==> src/rtl/imem_loader_pkg.sv <==
// Shared definitions for the instruction-memory loader: FSM encoding,
// byte-packing geometry and small helpers used by the loader and its packer.
package imem_loader_pkg;

  typedef enum logic [1:0] {
    ST_IDLE  = 2'd0,
    ST_RECV  = 2'd1,
    ST_WRITE = 2'd2
  } state_t;

  localparam int BYTES_PER_WORD = 4;
  localparam int BYTE_IDX_W     = 2;

  // Little-endian lane insert: byte k lands in word[8k+7:8k].
  function automatic logic [31:0] pack_byte(input logic [31:0]           word,
                                            input logic [BYTE_IDX_W-1:0] idx,
                                            input logic [7:0]            data);
    logic [31:0] res;
    res = word;
    case (idx)
      2'd0:    res[7:0]   = data;
      2'd1:    res[15:8]  = data;
      2'd2:    res[23:16] = data;
      2'd3:    res[31:24] = data;
      default: res        = word;
    endcase
    return res;
  endfunction

  // A load must cover at least one word and may not exceed the memory.
  function automatic logic count_legal(input int unsigned cnt, input int unsigned depth);
    return (cnt != 32'd0) && (cnt <= depth);
  endfunction

endpackage

==> src/rtl/imem_loader_byte_packer.sv <==
// Assembles up to four stream bytes into one 32-bit little-endian word register.
module imem_loader_byte_packer
  import imem_loader_pkg::*;
(
  input  logic                  clk,
  input  logic                  reset,
  input  logic [7:0]            data_byte,
  input  logic [BYTE_IDX_W-1:0] byte_idx,
  input  logic                  load,
  input  logic                  clear,
  output logic [31:0]           word
);

  logic [31:0] word_r;

  // Word register: clear wins over load so a new word always starts from zero.
  always_ff @(posedge clk or posedge reset) begin
    if (reset) begin
      word_r <= 32'h0000_0000;
    end else if (clear) begin
      word_r <= 32'h0000_0000;
    end else if (load) begin
      word_r <= pack_byte(word_r, byte_idx, data_byte);
    end
  end

  assign word = word_r;

endmodule

==> src/rtl/imem_loader.sv <==
// Streams a byte-wise program into instruction memory one 32-bit word at a
// time and keeps the CPU held in reset until the whole program is written.
module imem_loader
  import imem_loader_pkg::*;
#(
  parameter int DEPTH  = 64,
  parameter int ADDR_W = 6
) (
  input  logic              clk,
  input  logic              reset,
  input  logic              start,
  input  logic [ADDR_W:0]   word_count,
  input  logic [7:0]        in_byte,
  input  logic              in_valid,
  output logic              in_ready,
  output logic              imem_we,
  output logic [ADDR_W-1:0] imem_addr,
  output logic [31:0]       imem_wdata,
  output logic              cpu_hold,
  output logic              busy,
  output logic              done,
  output logic              error
);

  localparam logic [ADDR_W-1:0]     ADDR_ZERO = {ADDR_W{1'b0}};
  localparam logic [ADDR_W-1:0]     ADDR_ONE  = {{(ADDR_W-1){1'b0}}, 1'b1};
  localparam logic [ADDR_W:0]       CNT_ONE   = {{ADDR_W{1'b0}}, 1'b1};
  localparam logic [BYTE_IDX_W-1:0] LAST_BYTE = BYTE_IDX_W'(BYTES_PER_WORD - 1);

  state_t state_r, state_nxt_s;

  logic                  in_ready_r,   in_ready_nxt_s;
  logic                  imem_we_r,    imem_we_nxt_s;
  logic [ADDR_W-1:0]     imem_addr_r,  imem_addr_nxt_s;
  logic [31:0]           imem_wdata_r, imem_wdata_nxt_s;
  logic                  cpu_hold_r,   cpu_hold_nxt_s;
  logic                  busy_r,       busy_nxt_s;
  logic                  done_r,       done_nxt_s;
  logic                  error_r,      error_nxt_s;
  logic [ADDR_W:0]       count_r,      count_nxt_s;
  logic [ADDR_W-1:0]     word_idx_r,   word_idx_nxt_s;
  logic [BYTE_IDX_W-1:0] byte_idx_r,   byte_idx_nxt_s;

  logic        xfer_s;
  logic        last_byte_s;
  logic        last_word_s;
  logic        start_ok_s;
  logic        pack_load_s;
  logic        pack_clear_s;
  logic [31:0] packed_word_s;

  assign xfer_s      = in_valid && in_ready_r;
  assign last_byte_s = (byte_idx_r == LAST_BYTE);
  assign last_word_s = ({1'b0, word_idx_r} == (count_r - CNT_ONE));
  assign start_ok_s  = count_legal(32'(word_count), 32'(DEPTH));

  imem_loader_byte_packer u_packer (
    .clk       (clk),
    .reset     (reset),
    .data_byte (in_byte),
    .byte_idx  (byte_idx_r),
    .load      (pack_load_s),
    .clear     (pack_clear_s),
    .word      (packed_word_s)
  );

  // FSM state register.
  always_ff @(posedge clk or posedge reset) begin
    if (reset) begin
      state_r <= ST_IDLE;
    end else begin
      state_r <= state_nxt_s;
    end
  end

  // Next-state logic.
  always_comb begin
    state_nxt_s = state_r;
    case (state_r)
      ST_IDLE: begin
        if (start && start_ok_s) begin
          state_nxt_s = ST_RECV;
        end else begin
          state_nxt_s = ST_IDLE;
        end
      end
      ST_RECV: begin
        if (xfer_s && last_byte_s) begin
          state_nxt_s = ST_WRITE;
        end else begin
          state_nxt_s = ST_RECV;
        end
      end
      ST_WRITE: begin
        if (last_word_s) begin
          state_nxt_s = ST_IDLE;
        end else begin
          state_nxt_s = ST_RECV;
        end
      end
      default: state_nxt_s = ST_IDLE;
    endcase
  end

  // Next values of the registered outputs, counters and packer controls.
  always_comb begin
    in_ready_nxt_s   = in_ready_r;
    imem_we_nxt_s    = 1'b0;
    imem_addr_nxt_s  = imem_addr_r;
    imem_wdata_nxt_s = imem_wdata_r;
    cpu_hold_nxt_s   = cpu_hold_r;
    busy_nxt_s       = busy_r;
    done_nxt_s       = done_r;
    error_nxt_s      = error_r;
    count_nxt_s      = count_r;
    word_idx_nxt_s   = word_idx_r;
    byte_idx_nxt_s   = byte_idx_r;
    pack_load_s      = 1'b0;
    pack_clear_s     = 1'b0;
    case (state_r)
      ST_IDLE: begin
        in_ready_nxt_s = 1'b0;
        if (start && start_ok_s) begin
          count_nxt_s    = word_count;
          error_nxt_s    = 1'b0;
          done_nxt_s     = 1'b0;
          cpu_hold_nxt_s = 1'b1;
          busy_nxt_s     = 1'b1;
          byte_idx_nxt_s = {BYTE_IDX_W{1'b0}};
          word_idx_nxt_s = ADDR_ZERO;
          in_ready_nxt_s = 1'b1;
          pack_clear_s   = 1'b1;
        end else if (start) begin
          error_nxt_s = 1'b1;
          done_nxt_s  = 1'b0;
        end else begin
          error_nxt_s = error_r;
        end
      end
      ST_RECV: begin
        if (xfer_s) begin
          pack_load_s = 1'b1;
          if (last_byte_s) begin
            // The 4th byte goes straight into the write data; the packer only holds lanes 0..2.
            in_ready_nxt_s   = 1'b0;
            imem_we_nxt_s    = 1'b1;
            imem_addr_nxt_s  = word_idx_r;
            imem_wdata_nxt_s = pack_byte(packed_word_s, byte_idx_r, in_byte);
            byte_idx_nxt_s   = {BYTE_IDX_W{1'b0}};
          end else begin
            byte_idx_nxt_s = byte_idx_r + {{(BYTE_IDX_W-1){1'b0}}, 1'b1};
          end
        end else begin
          byte_idx_nxt_s = byte_idx_r;
        end
      end
      ST_WRITE: begin
        pack_clear_s = 1'b1;
        if (last_word_s) begin
          in_ready_nxt_s = 1'b0;
          busy_nxt_s     = 1'b0;
          done_nxt_s     = 1'b1;
          cpu_hold_nxt_s = 1'b0;
        end else begin
          in_ready_nxt_s = 1'b1;
          word_idx_nxt_s = word_idx_r + ADDR_ONE;
          byte_idx_nxt_s = {BYTE_IDX_W{1'b0}};
        end
      end
      default: begin
        in_ready_nxt_s = 1'b0;
        busy_nxt_s     = 1'b0;
      end
    endcase
  end

  // Output and counter registers; reset aborts any load without issuing a write.
  always_ff @(posedge clk or posedge reset) begin
    if (reset) begin
      in_ready_r   <= 1'b0;
      imem_we_r    <= 1'b0;
      imem_addr_r  <= ADDR_ZERO;
      imem_wdata_r <= 32'h0000_0000;
      cpu_hold_r   <= 1'b1;
      busy_r       <= 1'b0;
      done_r       <= 1'b0;
      error_r      <= 1'b0;
      count_r      <= {(ADDR_W+1){1'b0}};
      word_idx_r   <= ADDR_ZERO;
      byte_idx_r   <= {BYTE_IDX_W{1'b0}};
    end else begin
      in_ready_r   <= in_ready_nxt_s;
      imem_we_r    <= imem_we_nxt_s;
      imem_addr_r  <= imem_addr_nxt_s;
      imem_wdata_r <= imem_wdata_nxt_s;
      cpu_hold_r   <= cpu_hold_nxt_s;
      busy_r       <= busy_nxt_s;
      done_r       <= done_nxt_s;
      error_r      <= error_nxt_s;
      count_r      <= count_nxt_s;
      word_idx_r   <= word_idx_nxt_s;
      byte_idx_r   <= byte_idx_nxt_s;
    end
  end

  assign in_ready   = in_ready_r;
  assign imem_we    = imem_we_r;
  assign imem_addr  = imem_addr_r;
  assign imem_wdata = imem_wdata_r;
  assign cpu_hold   = cpu_hold_r;
  assign busy       = busy_r;
  assign done       = done_r;
  assign error      = error_r;

endmodule

==> config.mk <==
export PLATFORM = asap7
export DESIGN_NAME = imem_loader
export DESIGN_NICKNAME = d
export VERILOG_FILES = /design/src/rtl/imem_loader_pkg.sv /design/src/rtl/imem_loader_byte_packer.sv /design/src/rtl/imem_loader.sv
export SDC_FILE = /design/constraint.sdc
export NUM_CORES = 1
export LEC_CHECK = 0
export BUFFER_PORTS_ARGS = -buffer_cell BUFx2_ASAP7_75t_R
export CORE_MARGIN = 1
export CORE_UTILIZATION = 46
export CORNER = WC
export CTS_BUF_LIST = BUFx8_ASAP7_75t_R
export CTS_CLUSTER_SIZE = 40
export DETAILED_ROUTE_END_ITERATION = 10
export PLACE_DENSITY = 0.72
export SLEW_MARGIN = 10
export SYNTH_ARGS = -nofsm -noshare
export SYNTH_HDL_FRONTEND = slang
export SYNTH_SLANG_ARGS = --single-unit
==> constraint.sdc <==
# times in ps, capacitances in fF
create_clock -name clk -period 855 [get_ports clk]
set_clock_uncertainty 15 [all_clocks]
set_input_delay 42.75 -clock clk [delete_from_list [all_inputs] [get_ports clk]]
set_output_delay 42.75 -clock clk [all_outputs]
set_load 10 [all_outputs]
=== After elaboration in Yosys (flattened, before gate mapping) ===
Index checks and enable logic that the tools add are counted.

* Flip-flop bits (word level): 85
* Word-level logic and storage cells: 88
* Input bits: 19

* Reductions and logical operators: 20
* Equality and inequality tests: 12
* Mux-type cells: 38
* Add/subtract/negate cells: 3
* Bitwise operators: 1
* Magnitude comparators: 1

{| class="wikitable"
|+ Operators with widths
! cell !! number
|-
| $mux W24 || 2
|-
| $mux W8 || 3
|-
| $mux W1 || 18
|-
| $reduce_and A3 Y1 || 5
|-
| $mux W6 || 2
|-
| $pmux W2 S3 || 2
|-
| $pmux W6 S2 || 1
|-
| $mux W2 || 5
|-
| $ne A2 B2 Y1 const B || 5
|-
| $eq A6 B7 Y1 || 1
|-
| $le A7 B7 Y1 const B || 1
|-
| $reduce_bool A7 Y1 || 1
|-
| $sub A7 B1 Y7 const B || 1
|-
| $add A6 B1 Y6 const B || 1
|-
| $eq A2 B2 Y1 const B || 3
|-
| $pmux W1 S2 || 3
|-
| $pmux W1 S3 || 2
|-
| $reduce_and A2 Y1 || 3
|-
| $reduce_bool A2 Y1 || 3
|-
| $eq A2 B1 Y1 const B || 2
|-
| $logic_and A1 B1 Y1 || 4
|-
| $logic_not A2 Y1 || 2
|-
| $reduce_and A4 Y1 || 1
|-
| $ne A3 B3 Y1 const B || 1
|-
| 3 further kinds || 3
|}

=== Logic depth before layout (Yosys ltp) ===
Gate-level depths: netlist (run 1).

* Depth after elaboration: 6
* Gate-level depth with buffers: 8
* Gate-level depth less buffers: 6

=== Cells and area by module ===
From an unflattened synthesis (run 1), not the netlist that was laid out.

* Cell total of the unflattened synthesis: 505
* Area total of the unflattened synthesis: 69.488 sq um

{| class="wikitable"
|+ Modules (own cells, without submodules)
! module !! cells an instance !! sequential area each (sq um) !! area each (sq um) !! instances
|-
| imem_loader || 313 || 22.745 || 43.842 || 1
|-
| imem_loader_byte_packer || 192 || 12.131 || 25.646 || 1
|}

=== Worst setup path before layout (run 1) ===
No wires, ideal clock.

* Path type: register to register
* Start point: reg imem_we (netlist name)
* End point: reg u_packer.word_r[8], in the netlist u_packer.word[8]
* Data arrival time: 445.2 ps
* Data required time: 806.7 ps
* Period minus slack after synthesis: 493.4 ps
* Setup time: 33.3 ps
* Path slack: 361.6 ps
* Cell stages (with the launch flop): 9
* Cells stage by stage: DFFASRHQNx1 INVx3 OR4x1 OR3x1 BUFx3 BUFx4f NAND2x1 OA211x2 BUFx2

{| class="wikitable"
|+ RTL lines
! item !! line !! source
|-
| end signal: assignment || imem_loader_byte_packer.sv:23 || <nowiki>word_r <= pack_byte(word_r, byte_idx, data_byte);</nowiki>
|-
| end: declaration || imem_loader_byte_packer.sv:14 || <nowiki>logic [31:0] word_r;</nowiki>
|}

==> results of run 1 <==
==> logic make-up after synthesis <==
logic type                 count (synthesis)  share of synthesized area (%)
and+or+nand+nor                          127                           19.0
buffers and inverters                    112                           11.5
AOI/OAI and AO/OA                         95                           16.8
DFF                                       84                           50.8
xor gates and xnor gates                   6                           1.60
adders and majority gates                  1                          0.209
other                                      1                         0.0697
==> critical path, delay by kind of cell, from the launching register on <==
| kind | cells | cell delay (ps) |
|---|---|---|
| AO/OA/AOI/OAI | 1 | 43 |
| buffers and inverters | 3 | 246 |
| flip-flops | 1 | 110 |
| AND/OR/NAND/NOR | 2 | 174 |
==> what timing repair did <==
action                                 4_1_cts  5_1_grt
endpoints found under the hold margin        4        0
setup buffers                                0        0
hold buffers                                 4        0
gates resized for setup                      0        0
==> flip-flops by register name, summed over array words and instances (netlist names) <==
register	count
imem_wdata	32
u_packer.word	24
count_r	7
imem_addr	6
word_idx_r	6
byte_idx_r	2
busy	1
cpu_hold	1
done	1
error	1
imem_we	1
in_ready	1
state_r	1
==> final cells by class <==
cell class,instances,share of cell area [%]
flip-flops and latches,84,44.4
multi-input cells,229,32.9
repair buffers,68,6.93
tie cells,84,5.12
inverters,60,3.80
well taps,84,3.41
clock buffers,12,2.93
clock inverters,4,0.528
==> metrics by stage <==
step	std cells	area, um^2
3_3_place_gp	605	69.0
2_1_floorplan	509	66.4
4_1_cts	625	71.7
5_1_grt	625	71.7
6_report	625	71.7
3_5_place_dp	605	69.0
==> power by group <==
group | total [mW] | switching, mW | internal [mW] | leakage [nW]
Sequential | 0.187 | 0.0320 | 0.155 | 198
Combinational | 0.256 | 0.157 | 0.0985 | 393
Clock | 0.0722 | 0.0329 | 0.0393 | 46.0
==> worst max path at each step <==
stage | start | slack (ps) | end | cells past startpoint
after global routing | imem_we | 211 | imem_addr[0] | 6
after detailed placement | imem_we | 235 | imem_addr[0] | 6
after global placement | state_r[0] | 250 | imem_addr[1] | 5
after floorplan | reset | 285 | cpu_hold | 1
after CTS | imem_we | 231 | imem_addr[0] | 6
final | imem_we | 233 | imem_addr[0] | 6
==> cells in the mapped netlist, types with 6 or more instances <==
library cell  instances  area share (%)
AND3x1               12             1.7
AO21x1                8             1.1
BUFx2                32             3.7
BUFx3                13             1.8
DFFASRHQNx1          84              51
INVx1                58             4.0
NAND2x1              63             8.8
NOR3x1                6             1.5
OA211x2              27             5.0
OA21x2               47             7.6
OR2x2                12             1.7
OR3x1                 9             1.3
OR4x1                 9             1.5
==> layer usage <==
layer / wire [um] / vias to the layer above / track usage (%)
M7: 0 / - / 0
M6: 0 / 0 / 0
M5: 42 / 0 / 2.57
M4: 113 / 40 / 3.24
M3: 501 / 220 / 14.2
M2: 408 / 2167 / 16.9
M1: - / 1487 / -
==> results_dict.tcl, run 1 <==
set metrics [dict create \
    yosysSeqAreaShare_pct 50.8 \
    ant_nets 0 \
    fin_util_pct 54.5 \
    chipWidth_um 13.7 \
    crit-reg2reg-capture "imem_addr[0]" \
    tightest_slew_ps 247 \
    grt-ovfl-total 0 \
    maxSlewHeadroom_pct 22.8 \
    pin_count 63 \
    synthCells 426 \
    fp.coreArea_um2 132 \
    place_hpwl_um 760 \
    cp_max_fo 57 \
    drive_above_1_share_pct 34.8 \
    rrSetupSlack_ps 233 \
    cpMostUsedCell "INVx3" \
    cts_made_buffers 9 \
    pre_cts_slack_ps 235 \
    fin_tns_setup_ps 0 \
    n_antenna_cell 0 \
    fin_nets 555 \
    cts_tree "built" \
    synth_flop_cell "DFFASRHQNx1" \
    port_buffers 62 \
    cts_root_buf "BUFx8" \
    startpoint_type "register" \
    period_minus_slack_ps 622 \
    rr_startpoint "imem_we" \
    whs_ps -3.75 \
    cp.arrival_ps 653 \
    multi_input_area_um2 23.6 \
    register_area_um2 31.8 \
    power_uw 515 \
    die_area_um2 187 \
    cellPowerDensity_mw_per_mm2 7180 \
    grt_pass1_vias 3733 \
    slowest_delay_ps 128 \
    avgViaCountPerCell 6.26 \
    crit_path_end_kind "register" \
    async_flop_share_pct 100 \
    fillers 701 \
    clockBufferDepth 2 \
    drc_errors 0 \
    clkSinkCount 84 \
    die_h_um 13.7 \
    syn_area_um2 62.7 \
    path_cells "INVx3, OR4x1, OR3x1, INVx3, BUFx3, OA21x2" \
    maxCapViolations 0 \
    hold_violations 9 \
    finalWeightedCongestion 0.529 \
    drv_slew 0 \
    first_iter_violations 116 \
    avgSynthCellArea_um2 0.147 \
    area_growth_pct 14.4 \
    grt_max_degree 61 \
    period_share_pct 72.8 \
    setup_viol 0 \
    leakagePower_nw 637 \
    ys_seq_elements 84 \
    ys_types 37 \
    clock_latency_ps 77 \
    fmax_mhz 1610 \
    hp-class "in -> async" \
    rsz0062_at_grt "no" \
    drtPass1Iterations 3 \
    ff2ff_path_depth 6 \
    vias 3914 \
    rows 42 \
    setup_ws_ps 233 \
    path_clk_slew_ps 26 \
    slowest_stage "INVx3" \
    drt_wl_total_um 1070 \
    grtUsageTotal_pct 7.47 \
    final_cell_mix "84 x DFFASRHQNx1, 84 x TIEHIx1, 67 x BUFx2" \
    yosys_warnings 1 \
    crit_type "reg -> reg" \
    status "complete, but fails checks" \
    wl_per_cell_um 1.70 \
    start_util_pct 47.6 \
    worst_ep_required_time_ps 886 \
    vdd_drop_max_uv 1890 \
    grt_pass1_wl_um 1760 \
    cts.htree.levels 3 \
    violations "negative hold slack" \
]
No activity file was read; power rests on OpenSTA's default activity.
==> inputs of run 2 (changes only) <==
- ABC_AREA: default -> 1
- clock period: 855 -> 608 ps (I/O delays scaled with it)
==> run 2 against run 1 <==
Net effect:
- count of clock-buffer cells in the layout fell by 2
- the run now ends clean
- clock power rose by 25%
- maximum frequency rose by 12%
==> results_dict.tcl, run 2 <==
set metrics [dict create \
    cts_made_buffers 9 \
    drv_slew 0 \
    fin_tns_setup_ps 0 \
    first_iter_violations 107 \
    wl_per_cell_um 1.69 \
    fmax_mhz 1810 \
    leakagePower_nw 755 \
    vias 4646 \
    ff2ff_path_depth 9 \
    rows 44 \
    crit_path_end_kind "register" \
    path_clk_slew_ps 25 \
    synthTopCellsByArea "DFFASRHQNx1 46%, AO21x1 9.2%, NOR2x1 9.2%" \
    final_cell_mix "95 x BUFx2, 90 x INVx1, 84 x DFFASRHQNx1, 84 x TIEHIx1" \
    crit_type "reg -> reg" \
    synth_flop_cell "DFFASRHQNx1" \
    chipWidth_um 14.2 \
    avgViaCountPerCell 6.12 \
    synth_top_cells_by_count "91 x INVx1, 84 x DFFASRHQNx1, 72 x AO21x1, 72 x NOR2x1, 30 x NAND2x1" \
    power_uw 657 \
    cp_max_fo 8 \
    ys_seq_elements 84 \
    m4_usage_pct 2.91 \
    cts.htree.levels 3 \
    min_from "in_byte[5]" \
    grtUsageTotal_pct 8.27 \
    cts_root_buf "BUFx8" \
    synth.most_common_cell "INVx1" \
    synth_top_area_share_pct 46.3 \
    crit-reg2reg-capture "state_r[0]" \
    largest_reg_flops 32 \
    grt_util_m3_pct 16.7 \
    yosysSeqAreaShare_pct 46.3 \
    whs_ps 5.45 \
    vdd_drop_max_uv 1810 \
    syn_area_um2 68.7 \
    ant_nets 0 \
    fillers 759 \
    start_util_pct 47.6 \
    yosysTopAreaCell "DFFASRHQNx1" \
    gr-usage-m2_pct 18.7 \
    period_minus_slack_ps 553 \
    grt_pass1_vias 4518 \
    worst_ep_required_time_ps 640 \
    clkSinkCount 84 \
    die_h_um 14.2 \
    busiest_layer "M2" \
    die_area_um2 202 \
    mostFrequentLayoutCell "BUFx2" \
    n_antenna_cell 0 \
    crit_path_start "count_r[1]" \
    fin_nets 686 \
    status "finished clean" \
    cellPowerDensity_mw_per_mm2 7990 \
    rr_startpoint "count_r[1]" \
    clock_latency_ps 78 \
    drive_above_1_share_pct 21.3 \
    holdPathStages 3 \
    place_hpwl_um 933 \
    port_buffers 62 \
    async_flop_share_pct 100 \
    cts_resized 0 \
    drt_wl_total_um 1280 \
    synthCells 498 \
    grt-ovfl-total 0 \
    hp-class "in -> reg" \
    grt_pass1_wl_um 2120 \
    setup_ws_ps 54.8 \
    maxSlewHeadroom_pct 22.8 \
    ys_types 29 \
    drc_errors 0 \
    grt_max_degree 68 \
    clockBufferDepth 2 \
    area_growth_pct 19.7 \
    yosys_warnings 1 \
    drtPass1Iterations 4 \
    maxCapViolations 0 \
    worstHoldEndpoint "imem_wdata[29]" \
    tightest_slew_ps 247 \
    rrSetupSlack_ps 55 \
    fp.coreArea_um2 144 \
    period_share_pct 91.0 \
    cts_tree "built" \
    avgSynthCellArea_um2 0.138 \
    finalWeightedCongestion 0.537 \
    setup_viol 0 \
    pre_cts_slack_ps 56.9 \
    hold_violations 0 \
    startpoint_type "register" \
    pin_count 63 \
    rsz0062_at_grt "no" \
    cp.arrival_ps 586 \
]
run 2: report_power, final:
| group | switching (mW) | total (mW) | internal, mW |
|---|---|---|---|
| sequential | 0.0345 | 0.207 | 0.173 |
| combinational | 0.239 | 0.359 | 0.120 |
| clock | 0.0439 | 0.0900 | 0.0460 |
| total | 0.317 | 0.657 | 0.338 |
run 2: area by class of cell:
type / count / area (um^2) / share of cell area (%)
Inverter: 93 / 4.17 / 5.07
Tap cell: 88 / 2.57 / 3.12
Timing Repair Buffer: 96 / 7.01 / 8.53
Clock inverter: 5 / 0.350 / 0.426
Sequential cell: 84 / 31.8 / 38.7
Tie cell: 84 / 3.67 / 4.47
Multi-Input combinational cell: 299 / 30.9 / 37.5
Clock buffer: 10 / 1.75 / 2.13
run 2: how the worst max path moves through the flow:
stage                     cells after the start         end
after global placement                        9  state_r[0]
after floorplan                               1    cpu_hold
after global routing                          9  state_r[0]
final                                         9  state_r[0]
after CTS                                     9  state_r[0]
after detailed placement                      9  state_r[0]
run 2: logic make-up after synthesis:
kind of cell	count (synthesis)	synth area share, %
xor gates and xnor gates	3	0.700
DFF	84	46.3
buffers and inverters	114	8.68
AOI/OAI and AO/OA	134	20.4
other	1	0.0637
and+or+nand+nor	162	23.8
run 2: per-stage QoR:
stage,std cells,instance area (um^2),utilization (%)
3_5_place_dp,720,78.4,54.3
6_report,759,82.2,57.0
3_3_place_gp,720,78.4,54.3
4_1_cts,759,82.2,57.0
5_1_grt,759,82.2,57.0
2_1_floorplan,581,72.3,-
run 2: metal layers:
layer  routed length (um)  share of wire (%)  up-vias
M1                      -                  -     1834
M2                    481                 38     2549
M3                    643                 50      219
M4                    121                9.4       44
M5                     35                2.7        0
M6                      0                  0        0
M7                      0                  0        -
run 2: what timing repair did:
item,4_1_cts,5_1_grt
endpoints found under the hold margin,19,0
hold buffers,24,0
setup buffers,0,0
run 2: worst max-delay path: stages, from the launching register on:
cell and delay (ps):
DFFASRHQNx1 134, NAND2x2 58, NOR2x2 48, AOI21x1 30
NOR3x1 32, NOR2x2 34, NOR2x1 27, AOI21x1 73
NOR2x2 48, NAND2x2 22
==> inputs of run 3 (changes only) <==
- PLACE_DENSITY: 0.72 -> default
- PLACE_DENSITY_LB_ADDON: default -> 0.25
==> run 3 against run 2 <==
Net effect:
- sequential share of layout area fell by 0.069 points
- register-to-register slack improved by 6 ps
- sequential power barely moved
- via count rose by 1.7%
- critical path depth rose by 2
- count of clock-buffer cells in the layout fell by 1
- die area did not move
- clock power rose by 0.9%
- core utilization rose by 0.10 points
- first-iteration DRC count rose by 11%
- critical path type unchanged
- largest cell class unchanged
==> results_dict.tcl, run 3 (same netlist as run 2, synthesis figures left out) <==
set metrics [dict create \
    die_area_um2 202 \
    dpl-instance-area_um2 78.3 \
    status "finished clean" \
    crit_path_end_kind "register" \
    cellPowerDensity_mw_per_mm2 7970 \
    hold_violations 0 \
    vias 4727 \
    ant_nets 0 \
    p_comb_share_pct 54.7 \
    grt_max_degree 70 \
    grt_pass1_vias 4521 \
    drv_slew 0 \
    rsz0062_at_grt "no" \
    postCtsSetupRepairBufs 0 \
    port_buffers 62 \
    fin_tns_setup_ps 0 \
    wl_per_cell_um 1.67 \
    clockBufferDepth 2 \
    place_hpwl_um 921 \
    grt-ovfl-total 0 \
    fin_nets 685 \
    worst_ep_required_time_ps 641 \
    pin_count 63 \
    crit_type "reg -> reg" \
    period_minus_slack_ps 547 \
    drive_above_1_share_pct 21.2 \
    fin_util_pct 57.1 \
    path_clk_slew_ps 27 \
    area_growth_pct 19.9 \
    sw_frac_of_total_pct 48.9 \
    m4WireLength_um 112 \
    postLayoutCellArea_um2 82.4 \
    grtUsageTotal_pct 8.23 \
    clock_latency_ps 78 \
    avgViaCountPerCell 6.23 \
    die_h_um 14.2 \
    p_int_uw 335 \
    drtPass1Iterations 2 \
    start_util_pct 47.6 \
    n_antenna_cell 0 \
    rows 44 \
    wl_m3_um 612 \
    leakagePower_nw 755 \
    drt_wl_total_um 1270 \
    clkSinkCount 84 \
    drc_errors 0 \
    maxSlewHeadroom_pct 23.0 \
    pwr-share-seq_pct 31.5 \
    cp_max_fo 8 \
    pwr-share-clk_pct 13.8 \
    largest_reg_flops 32 \
    cts.htree.levels 3 \
    final_cell_mix "93 x BUFx2, 91 x INVx1, 84 x DFFASRHQNx1, 84 x TIEHIx1" \
    switchingPower_uw 321 \
    cts_tree "built" \
    finalWeightedCongestion 0.530 \
    vdd_drop_max_uv 1800 \
    cp.arrival_ps 580 \
    tightest_slew_ps 246 \
    hp-class "in -> reg" \
    first_iter_violations 119 \
    fp.coreArea_um2 144 \
    mostFrequentLayoutCell "BUFx2" \
    wl_m2_um 500 \
    period_share_pct 90.0 \
    maxCapViolations 0 \
    cts_root_buf "BUFx8" \
    setup_viol 0 \
    chipWidth_um 14.2 \
    grt_pass1_wl_um 2120 \
    startpoint_type "register" \
    cts_made_buffers 9 \
    fmax_mhz 1830 \
]
run 3: cell count changes in the layout (fill, tap and decap cells not counted), sizes merged:
cell and delta:
BUF -2, CKINVDC +1, INV +1
run 3: cell type report:
class	instances	area, um^2
clock inverters	7	0.729
tie cells	84	3.67
repair buffers	95	6.95
inverters	93	4.17
multi-input cells	299	30.9
clock buffers	9	1.57
well taps	88	2.57
flip-flops and latches	84	31.8
fillers	765	62.0
run 3: repair_timing:
item                                   4_1_cts  5_1_grt
hold buffers                                24        0
setup endpoints to repair                    0        0
endpoints found under the hold margin       20        0
gates resized for setup                      0        0
run 3: worst max-delay path, cell delays in order (launching register included):
cell and delay [ps]:
DFFASRHQNx1 106, BUFx2 65, AOI21x1 28, INVx1 36
AOI21x1 26, INVx1 23, AOI21x1 20, NAND2x1 30
NOR2x1 23, AOI21x1 72, NOR2x2 48, NAND2x2 22
run 3: per-stage QoR:
| stage | instances | total power, mW | worst slack (ps) | hold slack [ps] |
|---|---|---|---|---|
| 2_1_floorplan | 581 | 0.521 | 49.9 | 26.0 |
| 3_3_place_gp | 719 | 0.562 | 75.8 | 54.1 |
| 3_5_place_dp | 719 | 0.567 | 65.1 | 54.7 |
| 4_1_cts | 759 | 0.659 | 60.8 | 3.50 |
| 5_1_grt | 759 | 0.682 | 34.0 | 1.14 |
| 6_report | 759 | 0.657 | 60.7 | 5.02 |
run 3: final timing paths:
kind | startpoint | to | slack, ps | cells past startpoint
worst max-delay path | count_r[1] | state_r[0] | 61 | 11
worst min-delay path | in_byte[5] | imem_wdata[29] | 5 | 3
worst max register to register | count_r[1] | state_r[0] | 61 | 11
worst min register to register | u_packer.word[18] | u_packer.word[18] | 67 | 1
max in group asynchronous | reset | u_packer.word[9] | 383 | 4
min in group asynchronous | reset | imem_wdata[19] | 20 | 3
run 3: power by group through the flow:
| stage | clock [mW] | sequential [mW] | combinational, mW |
|---|---|---|---|
| global route | 0.0955 | 0.210 | 0.376 |
| CTS | 0.0915 | 0.207 | 0.360 |
| global placement | 0 | 0.209 | 0.353 |
| finish | 0.0908 | 0.207 | 0.359 |
| detailed placement | 0 | 0.210 | 0.357 |
| floorplan | 0 | 0.200 | 0.321 |
run 3: routing by layer:
| metal | GRT usage, % | vias up | share of wire, % |
|---|---|---|---|
| M7 | 0 | - | 0 |
| M6 | 0 | 0 | 0 |
| M5 | 2.74 | 0 | 3.2 |
| M4 | 2.47 | 42 | 8.8 |
| M3 | 16.2 | 241 | 48 |
| M2 | 18.9 | 2611 | 39 |
| M1 | - | 1833 | - |
